## src/rtl/exu_muldiv.sv

```systemverilog
// RV32M multiply/divide unit: MUL_LAT-cycle multiply, XLEN+1-cycle restoring divide, 1-cycle divide special cases.
// One op in flight; the result is held in DONE until out_ready, and flush returns the unit to IDLE from any state.
module exu_muldiv #(
  parameter int XLEN    = 32,
  parameter int MUL_LAT = 2
) (
  input  logic            clk,
  input  logic            rst_n,
  input  logic            in_valid,
  output logic            in_ready,
  input  logic [2:0]      funct3,
  input  logic [XLEN-1:0] op_a,
  input  logic [XLEN-1:0] op_b,
  input  logic [4:0]      rd,
  input  logic            flush,
  output logic            out_valid,
  input  logic            out_ready,
  output logic [XLEN-1:0] result,
  output logic [4:0]      rd_o,
  output logic            busy
);

  localparam logic [1:0] S_IDLE = 2'd0;
  localparam logic [1:0] S_MUL  = 2'd1;
  localparam logic [1:0] S_DIV  = 2'd2;
  localparam logic [1:0] S_DONE = 2'd3;

  localparam int DCW = $clog2(XLEN) + 1;
  localparam int MCW = $clog2(MUL_LAT) + 1;
  localparam int CW  = (DCW > MCW) ? DCW : MCW;
  localparam logic [XLEN-1:0] MIN_NEG = {1'b1, {(XLEN-1){1'b0}}};

  logic [1:0]      state_q, state_d;
  logic [CW-1:0]   cnt_q, cnt_d;
  logic [1:0]      fn_q, fn_d;
  logic [XLEN-1:0] a_q, a_d;
  logic [XLEN-1:0] b_q, b_d;
  logic [XLEN-1:0] rem_q, rem_d;
  logic            negq_q, negq_d;
  logic            negr_q, negr_d;
  logic [4:0]      rd_q, rd_d;
  logic [XLEN-1:0] result_q, result_d;
  logic            out_valid_q, out_valid_d;

  logic              sgn_in, b_zero, ovf;
  logic              sa, sb;
  logic [2*XLEN-1:0] a_ext, b_ext, prod;
  logic [XLEN:0]     shifted, trial;

  function automatic logic [XLEN-1:0] mag(input logic [XLEN-1:0] x, input logic s);
    return (s && x[XLEN-1]) ? -x : x;
  endfunction

  assign in_ready  = (state_q == S_IDLE);
  assign busy      = (state_q != S_IDLE);
  assign out_valid = out_valid_q;
  assign result    = result_q;
  assign rd_o      = rd_q;

  assign sgn_in = ~funct3[0];
  assign b_zero = (op_b == '0);
  assign ovf    = sgn_in && (op_a == MIN_NEG) && (op_b == '1);

  // Sign-extend to 2*XLEN; modular product of the extended operands is the exact signed/unsigned product.
  assign sa    = (fn_q != 2'b11);
  assign sb    = ~fn_q[1];
  assign a_ext = {{XLEN{sa & a_q[XLEN-1]}}, a_q};
  assign b_ext = {{XLEN{sb & b_q[XLEN-1]}}, b_q};
  assign prod  = a_ext * b_ext;

  // Restoring step: a_q doubles as the dividend/quotient shift register.
  assign shifted = {rem_q, a_q[XLEN-1]};
  assign trial   = shifted - {1'b0, b_q};

  always_comb begin
    state_d     = state_q;
    cnt_d       = cnt_q;
    fn_d        = fn_q;
    a_d         = a_q;
    b_d         = b_q;
    rem_d       = rem_q;
    negq_d      = negq_q;
    negr_d      = negr_q;
    rd_d        = rd_q;
    result_d    = result_q;
    out_valid_d = out_valid_q;
    if (flush) begin
      state_d     = S_IDLE;
      out_valid_d = 1'b0;
      cnt_d       = '0;
    end else begin
      case (state_q)
        S_IDLE: begin
          if (in_valid) begin
            fn_d  = funct3[1:0];
            rd_d  = rd;
            cnt_d = '0;
            if (!funct3[2]) begin
              a_d     = op_a;
              b_d     = op_b;
              state_d = S_MUL;
            end else begin
              a_d     = mag(op_a, sgn_in);
              b_d     = mag(op_b, sgn_in);
              rem_d   = '0;
              negq_d  = sgn_in & (op_a[XLEN-1] ^ op_b[XLEN-1]);
              negr_d  = sgn_in & op_a[XLEN-1];
              state_d = S_DIV;
              // Special cases preload final values and jump straight to the sign/finish step.
              if (b_zero || ovf) begin
                a_d    = b_zero ? '1 : op_a;
                rem_d  = b_zero ? op_a : '0;
                negq_d = 1'b0;
                negr_d = 1'b0;
                cnt_d  = CW'(XLEN);
              end
            end
          end
        end
        S_MUL: begin
          if (cnt_q == CW'(MUL_LAT - 1)) begin
            result_d    = (fn_q == 2'b00) ? prod[XLEN-1:0] : prod[2*XLEN-1:XLEN];
            out_valid_d = 1'b1;
            state_d     = S_DONE;
          end else begin
            cnt_d = cnt_q + CW'(1);
          end
        end
        S_DIV: begin
          if (cnt_q == CW'(XLEN)) begin
            if (fn_q[1]) result_d = negr_q ? -rem_q : rem_q;
            else         result_d = negq_q ? -a_q : a_q;
            out_valid_d = 1'b1;
            state_d     = S_DONE;
          end else begin
            if (!trial[XLEN]) begin
              rem_d = trial[XLEN-1:0];
              a_d   = {a_q[XLEN-2:0], 1'b1};
            end else begin
              rem_d = shifted[XLEN-1:0];
              a_d   = {a_q[XLEN-2:0], 1'b0};
            end
            cnt_d = cnt_q + CW'(1);
          end
        end
        S_DONE: begin
          if (out_ready) begin
            out_valid_d = 1'b0;
            state_d     = S_IDLE;
          end
        end
        default: state_d = S_IDLE;
      endcase
    end
  end

  always_ff @(posedge clk or negedge rst_n) begin
    if (!rst_n) begin
      state_q     <= S_IDLE;
      cnt_q       <= '0;
      fn_q        <= '0;
      a_q         <= '0;
      b_q         <= '0;
      rem_q       <= '0;
      negq_q      <= 1'b0;
      negr_q      <= 1'b0;
      rd_q        <= '0;
      result_q    <= '0;
      out_valid_q <= 1'b0;
    end else begin
      state_q     <= state_d;
      cnt_q       <= cnt_d;
      fn_q        <= fn_d;
      a_q         <= a_d;
      b_q         <= b_d;
      rem_q       <= rem_d;
      negq_q      <= negq_d;
      negr_q      <= negr_d;
      rd_q        <= rd_d;
      result_q    <= result_d;
      out_valid_q <= out_valid_d;
    end
  end

endmodule

```

## config.mk

```make
export PLATFORM = ihp-sg13g2
export DESIGN_NAME = exu_muldiv
export DESIGN_NICKNAME = d
export VERILOG_FILES = /design/src/rtl/exu_muldiv.sv
export SDC_FILE = /design/constraint.sdc
export NUM_CORES = 2
export LEC_CHECK = 0
export BUFFER_PORTS_ARGS = -buffer_cell sg13g2_buf_2
export CAP_MARGIN = 40
export CORE_MARGIN = 20
export CORE_UTILIZATION = 52
export CTS_CLUSTER_DIAMETER = 30
export DETAILED_ROUTE_END_ITERATION = 12
export PLACE_DENSITY = 0.75
export SYNTH_ARGS = -nofsm -noshare
export SYNTH_HDL_FRONTEND = slang
export SYNTH_SLANG_ARGS = --single-unit
```

## constraint.sdc

```tcl
create_clock -name clk -period 5.2 [get_ports clk]
set_input_delay 1.04 -clock clk [delete_from_list [all_inputs] [get_ports clk]]
set_output_delay 1.04 -clock clk [all_outputs]
set_load 0.01 [all_outputs]
```

# After elaboration in Yosys (flattened, before gate mapping)
# Index checks and enable logic that the tools add are counted.
totals:
  reg_bits: 146
  wordCells: 111
  n_memories: 0
  out_inout_bits: 40
  latchBits: 0
  ram_bits: 0
  inputBits: 77
  rom_bits: 0
op_classes:
  n_div: 0
  reduce_logical: 21
  n_mul: 1
  n_shift: 0
  bitwise_logic: 8
  add_sub_neg: 6
  n_eq_ne: 19
  mux: 45
  magnitude_cmp: 0
ops:
  columns: ["cell", "count"]
  rows:
  - ["32-bit two-way mux", 20]
  - ["32-bit one-hot mux with 2 select lines", 3]
  - ["32-bit negation", 4]
  - ["32-bit == test, second input constant", 2]
  - ["33-bit by 33-bit multiplier with 64-bit output", 1]
  - ["6-bit two-way mux", 6]
  - ["33-bit by 32-bit subtractor with 33-bit output", 1]
  - ["32-bit logical NOT", 1]
  - ["4-bit AND reduction", 6]
  - ["6-bit one-hot mux with 3 select lines", 1]
  - ["3-bit != test, second input constant", 5]
  - ["2-bit two-way mux", 6]
  - ["2-bit != test, second input constant", 5]
  - ["2-bit one-hot mux with 4 select lines", 1]
  - ["4-bit nonzero test", 2]
  - ["1-bit two-way mux", 7]
  - ["6-bit by 1-bit adder with 6-bit output, second input constant", 1]
  - ["6-bit by 1-bit == test with 1-bit output, second input constant", 1]
  - ["6-bit == test, second input constant", 1]
  - ["2-bit nonzero test", 3]
  - ["5-bit AND reduction", 1]
  - ["1-bit AND", 4]
  - ["2-bit == test, second input constant", 2]
  - ["1-bit logical AND", 4]
  - ["other kinds (9)", 12]

# Depth between registers and ports, before layout
depth:
  depth_word: 9
  depth_mapped: 51
  ltp_nobuf: 35

# Worst setup path before layout
# OpenSTA, ideal clock, no wires.
synth_timing:
  kind: "input port to flip-flop"
  startpoint: "input port op_a[0]"
  endpoint: "register a_q[14]"
  path_buffers: 8
  path_slack_ns: -0.141
  setup_ns: 0.126
  t_arrival_ns: 5.215
  cell_stages: 39
  required_time_ns: 5.074
  cell_sequence: "buf_4 nor3_2 nor2b_1 nand2b_1 nor3_1 nor2b_1 nand2b_1 nor2_1 nand2b_1 buf_4 nor3_1 nand2b_1 buf_4 nor3_1 nand2b_1 nor3_2 nor2b_1 nor2b_2 [3 not listed] nor2b_1 nor2b_1 nor2b_2 nor2b_1 nand2b_1 buf_2 nor3_1 a21oi_1 buf_4 and2_1 buf_2 and2_1 buf_4 buf_4 a21oi_1 a21oi_1 o21ai_1 o21ai_1"
synth_between:
  elab_chain_cells: 8
  word_cells_on_any_way: 10
synth_rtl:
  columns: ["element", "line", "rtl"]
  rows:
  - ["from (decl)", "12", "input logic [XLEN-1:0] op_a,"]
  - ["branches (longest 4 deep; another with 32-bit negation)", null, null]
  - ["32-bit two-way mux *", "110", "if (b_zero || ovf) begin"]
  - ["32-bit two-way mux *", "98", "if (!funct3[2]) begin"]
  - ["32-bit two-way mux *", "94", "if (in_valid) begin"]
  - ["32-bit one-hot mux with 2 select lines *", "92", "case (state_q)"]
  - ["to (signal assigned)", "162", "a_q <= '0;"]
  - ["to (signal assigned)", "174", "a_q <= a_d;"]
  - ["to (decl)", "36", "logic [XLEN-1:0] a_q, a_d;"]
# Mark *: on every way between the ends. The select of a mux whose other input is x is not followed.
# A chain may end at the register's enable or synchronous reset.

# Final worst setup path
layout_timing:
  startpoint: "register b_q[4]"
  endpoint: "register result_q[30] (netlist: result[30])"
layout_between:
  elab_chain_cells: 4
layout_rtl:
  columns: ["element", "line", "rtl"]
  rows:
  - ["from (decl)", "37", "logic [XLEN-1:0] b_q, b_d;"]
  - ["from (signal assigned)", "163", "b_q <= '0;"]
  - ["from (signal assigned)", "175", "b_q <= b_d;"]
  - ["33-bit by 33-bit multiplier with 64-bit output", "69", "assign prod = a_ext * b_ext;"]
  - ["32-bit two-way mux", "122", "result_d = (fn_q == 2'b00) ? prod[XLEN-1:0] : prod[2*XLEN-1:XLEN];"]
  - ["32-bit two-way mux", "121", "if (cnt_q == CW'(MUL_LAT - 1)) begin"]
  - ["32-bit one-hot mux with 2 select lines", "92", null]
  - ["to (signal assigned)", "180", "result_q <= result_d;"]
  - ["to (decl)", "42", "logic [XLEN-1:0] result_q, result_d;"]
# No other way between the ends. The select of a mux whose other input is x is not followed.

==> summary.md <==
| Metric | Value |
|---|---|
| Post-Route WL | 419000 um |
| Count leader, synth | nand2_1 |
| CTS Root Cell | buf_16 |
| Largest net degree at the start of global routing | 17 |
| Final worst slack | -1540 ps |
| Final Max Slew Viols | 0 |
| Number of global-route vias before repair | 86300 |
| Total CTS buffers | 49 |
| Share of cells above drive strength 1 | 0.0914 |
| Site Rows | 130 |
| Residual DRC | 0 |
| DR pass1 iterations | 5 |
| Final Skew | 22.0 ps |
| Outcome | finished, violations left |
| DRT Metal2 WL | 170000 um |
| P&R area growth vs syn | 23.7% |
| I/O Buffers | 116 |
| Clock Path Buffers | 3 |
| Synth top area share | 0.202 |
| Final setup fails | 65 |
| Crit path top cell by count | o21ai_1 |
| Syn nets | 11900 |
| Worst Path Arrival | 6910 ps |
| Nets | 15300 |
| All-Layer GR Usage | 0.171 |
| Die area | 286000 um^2 |
| Failing checks | fanout limit, setup timing |
| H-tree levels | 5 |
| Worst slew margin | 0.689 |
| Post-synth top area cell | xnor2_1 |
| Synth Area per Inst | 10.8 um^2 |
| Gr ovfl total | 0 |
| Antenna diodes | 0 |
| MaxCap Viol Count | 0 |
| Die span in x | 535 um |
| CORE AREA | 243000 um^2 |
| RSZ-0062 raised after global routing | true |
| Slowest CP cell | a221oi_1 |
| Tap cells | 0 |
| First-pass GRT wire length | 596000 um |
| Area contributors post-synth | xnor2_1 20%, nand2_1 11%, o21ai_1 8.9% |
| R2R Setup Slk | -1540 ps |
| Initial Util | 0.524 |
| Vias per cell | 6.59 |
| Period utilization | 1.30 |
| I/O pin count | 117 |
| Yosys cell types | 37 |
| Crit Path Max Fanout | 6 |
| Slew @ Worst Pin | 779 ps |
| Register area share after synthesis | 0.0561 |
| Routed Antenna Nets | 0 |
| Latest clock arrival within the worst-skew pair | 320 ps |
| CP endpoint kind | flip-flop |
| Post-synthesis cell count | 11800 |
| Worst slack, placed | -1720 ps |
| Syn Std Cell Area | 127000 um^2 |
| Slowest stage delay, CP | 370 ps |
| Seq cells post-synth | 146 |
| Synth top cells by count | 1910 x nand2_1, 1777 x xnor2_1, 1249 x o21ai_1 |
| Min Clock Period, post-route | 6740 ps |
| Ys Warns | 1 |
| Fillcell total | 12100 |
| Kind of critical path | flip-flop to flip-flop |
| Hold WC Path Type | flip-flop to flip-flop |
| Worst-path clk slew | 30 ps |
| Pins over their fanout limit | 1 |
| Max Fclk | 0.148 GHz |
| Setup TNS | -46620 ps |
| Initial DRC count | 11400 |
| Die H | 535 um |
| Final hold vios | 0 |
| WP data required | 5370 ps |
| Critical path launch point type | flip-flop |
| R2R cell count | 44 |
| RD Place Congestion | 0.627 |
| CTS Sinks | 146 |
| Ys flop type | dfrbpq_1 |
| Dpl hpwl | 331000 um |
| Via count | 101000 |
| WL Metal4 | 78100 um |
| Hold Path Stages | 2 |
| Initial antenna violation count | 1 |
| CTS tree | built |
| WL/cell | 27.4 um |
| WL Metal3 | 163000 um |
per-layer routing:
metal | vias to the layer above | global-route usage | share of wire
Metal2 | 44100 | 0.397 | 0.41
Metal3 | 9919 | 0.254 | 0.39
Metal1 | 46000 | - | -
Metal4 | 689 | 0.0484 | 0.19
Metal5 | - | 0.00380 | 0.019
worst paths after layout:
path,end,start
min reg2reg,result[20],result[20]
min in group asynchronous,result[6],rst_n
max in group asynchronous,negr_q,rst_n
min,result[20],result[20]
max reg2reg,result[30],b_q[4]
max,result[30],b_q[4]
sequential cells by signal, summed over array words and instances (netlist names):
signal and cells:
rd_o 5, cnt_q 6, state_q 2, result 32, fn_q 2, a_q 32
negr_q 1, b_q 32, out_valid 1, rem_q 32, negq_q 1
layout by cell type, fill, tap and decap left out, types with 4 or more instances in the layout:
master | netlist | routed
buf_1 | 1008 | 3944
nand2_1 | 1910 | 1881
xnor2_1 | 1777 | 1777
o21ai_1 | 1249 | 1249
nor2_1 | 830 | 792
a21oi_1 | 734 | 638
buf_2 | 228 | 620
xor2_1 | 524 | 524
a22oi_1 | 357 | 357
a21o_1 | 356 | 355
nand4_1 | 319 | 319
nand3_1 | 274 | 274
buf_8 | 205 | 272
inv_1 | 253 | 262
and2_1 | 256 | 250
nand2b_1 | 201 | 197
or2_1 | 192 | 192
nor3_1 | 183 | 154
buf_4 | 174 | 149
a221oi_1 | 129 | 129
dfrbpq_1 | 146 | 118
nor2b_1 | 126 | 111
a21oi_2 | 8 | 104
or3_1 | 101 | 101
and3_1 | 91 | 89
buf_16 | 10 | 72
mux2_1 | 63 | 63
nor2_2 | 2 | 40
nand3b_1 | 37 | 37
and4_1 | 38 | 37
nor3_2 | 3 | 32
nand2_2 | 2 | 31
dfrbpq_2 | 0 | 28
nor4_1 | 31 | 22
nor2b_2 | 2 | 17
or4_1 | 15 | 15
nor4_2 | 2 | 11
and2_2 | 0 | 6
inv_2 | 0 | 5
nand2b_2 | 0 | 4
kinds of logic (layout without fill, tap and decap cells):
| logic type | after synthesis | in the layout | share of synthesized area |
|---|---|---|---|
| muxes | 63 | 63 | 0.00897 |
| AOI/OAI and AO/OA | 2835 | 2835 | 0.223 |
| xor gates and xnor gates | 2301 | 2301 | 0.262 |
| and+or+nand+nor | 4615 | 4615 | 0.304 |
| DFF | 146 | 146 | 0.0561 |
| buffers and inverters | 1878 | 5324 | 0.146 |
critical path: cells and delay by family (launching register included):
| kind | cells | cell delay, ps |
|---|---|---|
| buffers and inverters | 9 | 1080 |
| XOR/XNOR | 5 | 900 |
| AND/OR/NAND/NOR | 8 | 1090 |
| flip-flops | 1 | 210 |
| AO/OA/AOI/OAI | 22 | 3280 |
cell type report:
class / instances / area [um^2] / share of cell area
sequential: 146 / 7200 / 0.0457
clock inverter: 14 / 76.2 / 0.000484
multi-input combinational: 9814 / 103000 / 0.653
clock buffer: 49 / 2220 / 0.0141
timing repair buffer: 5008 / 43900 / 0.278
inverter: 253 / 1390 / 0.00880
what timing repair did:
action	CTS	global route
gates resized for setup	316	395
hold buffers	0	0
pin swaps	324	421
cloned	0	0
setup buffers	290	252
setup endpoints to repair	75	97
hold endpoints to repair	0	0
metrics by stage:
step | cells | area (um^2) | hold slack [ps] | utilization
floorplan | 11800 | 127000 | 287 | -
global placement | 14700 | 148000 | 275 | 0.610
detailed placement | 14700 | 148000 | 277 | 0.610
CTS | 15100 | 154000 | 291 | 0.633
global route | 15300 | 158000 | 310 | 0.649
finish | 15300 | 158000 | 291 | 0.649
Power is left out: the tool's default activity adds up to more than one toggle a clock period on the data nets, which glitch-free logic cannot reach.
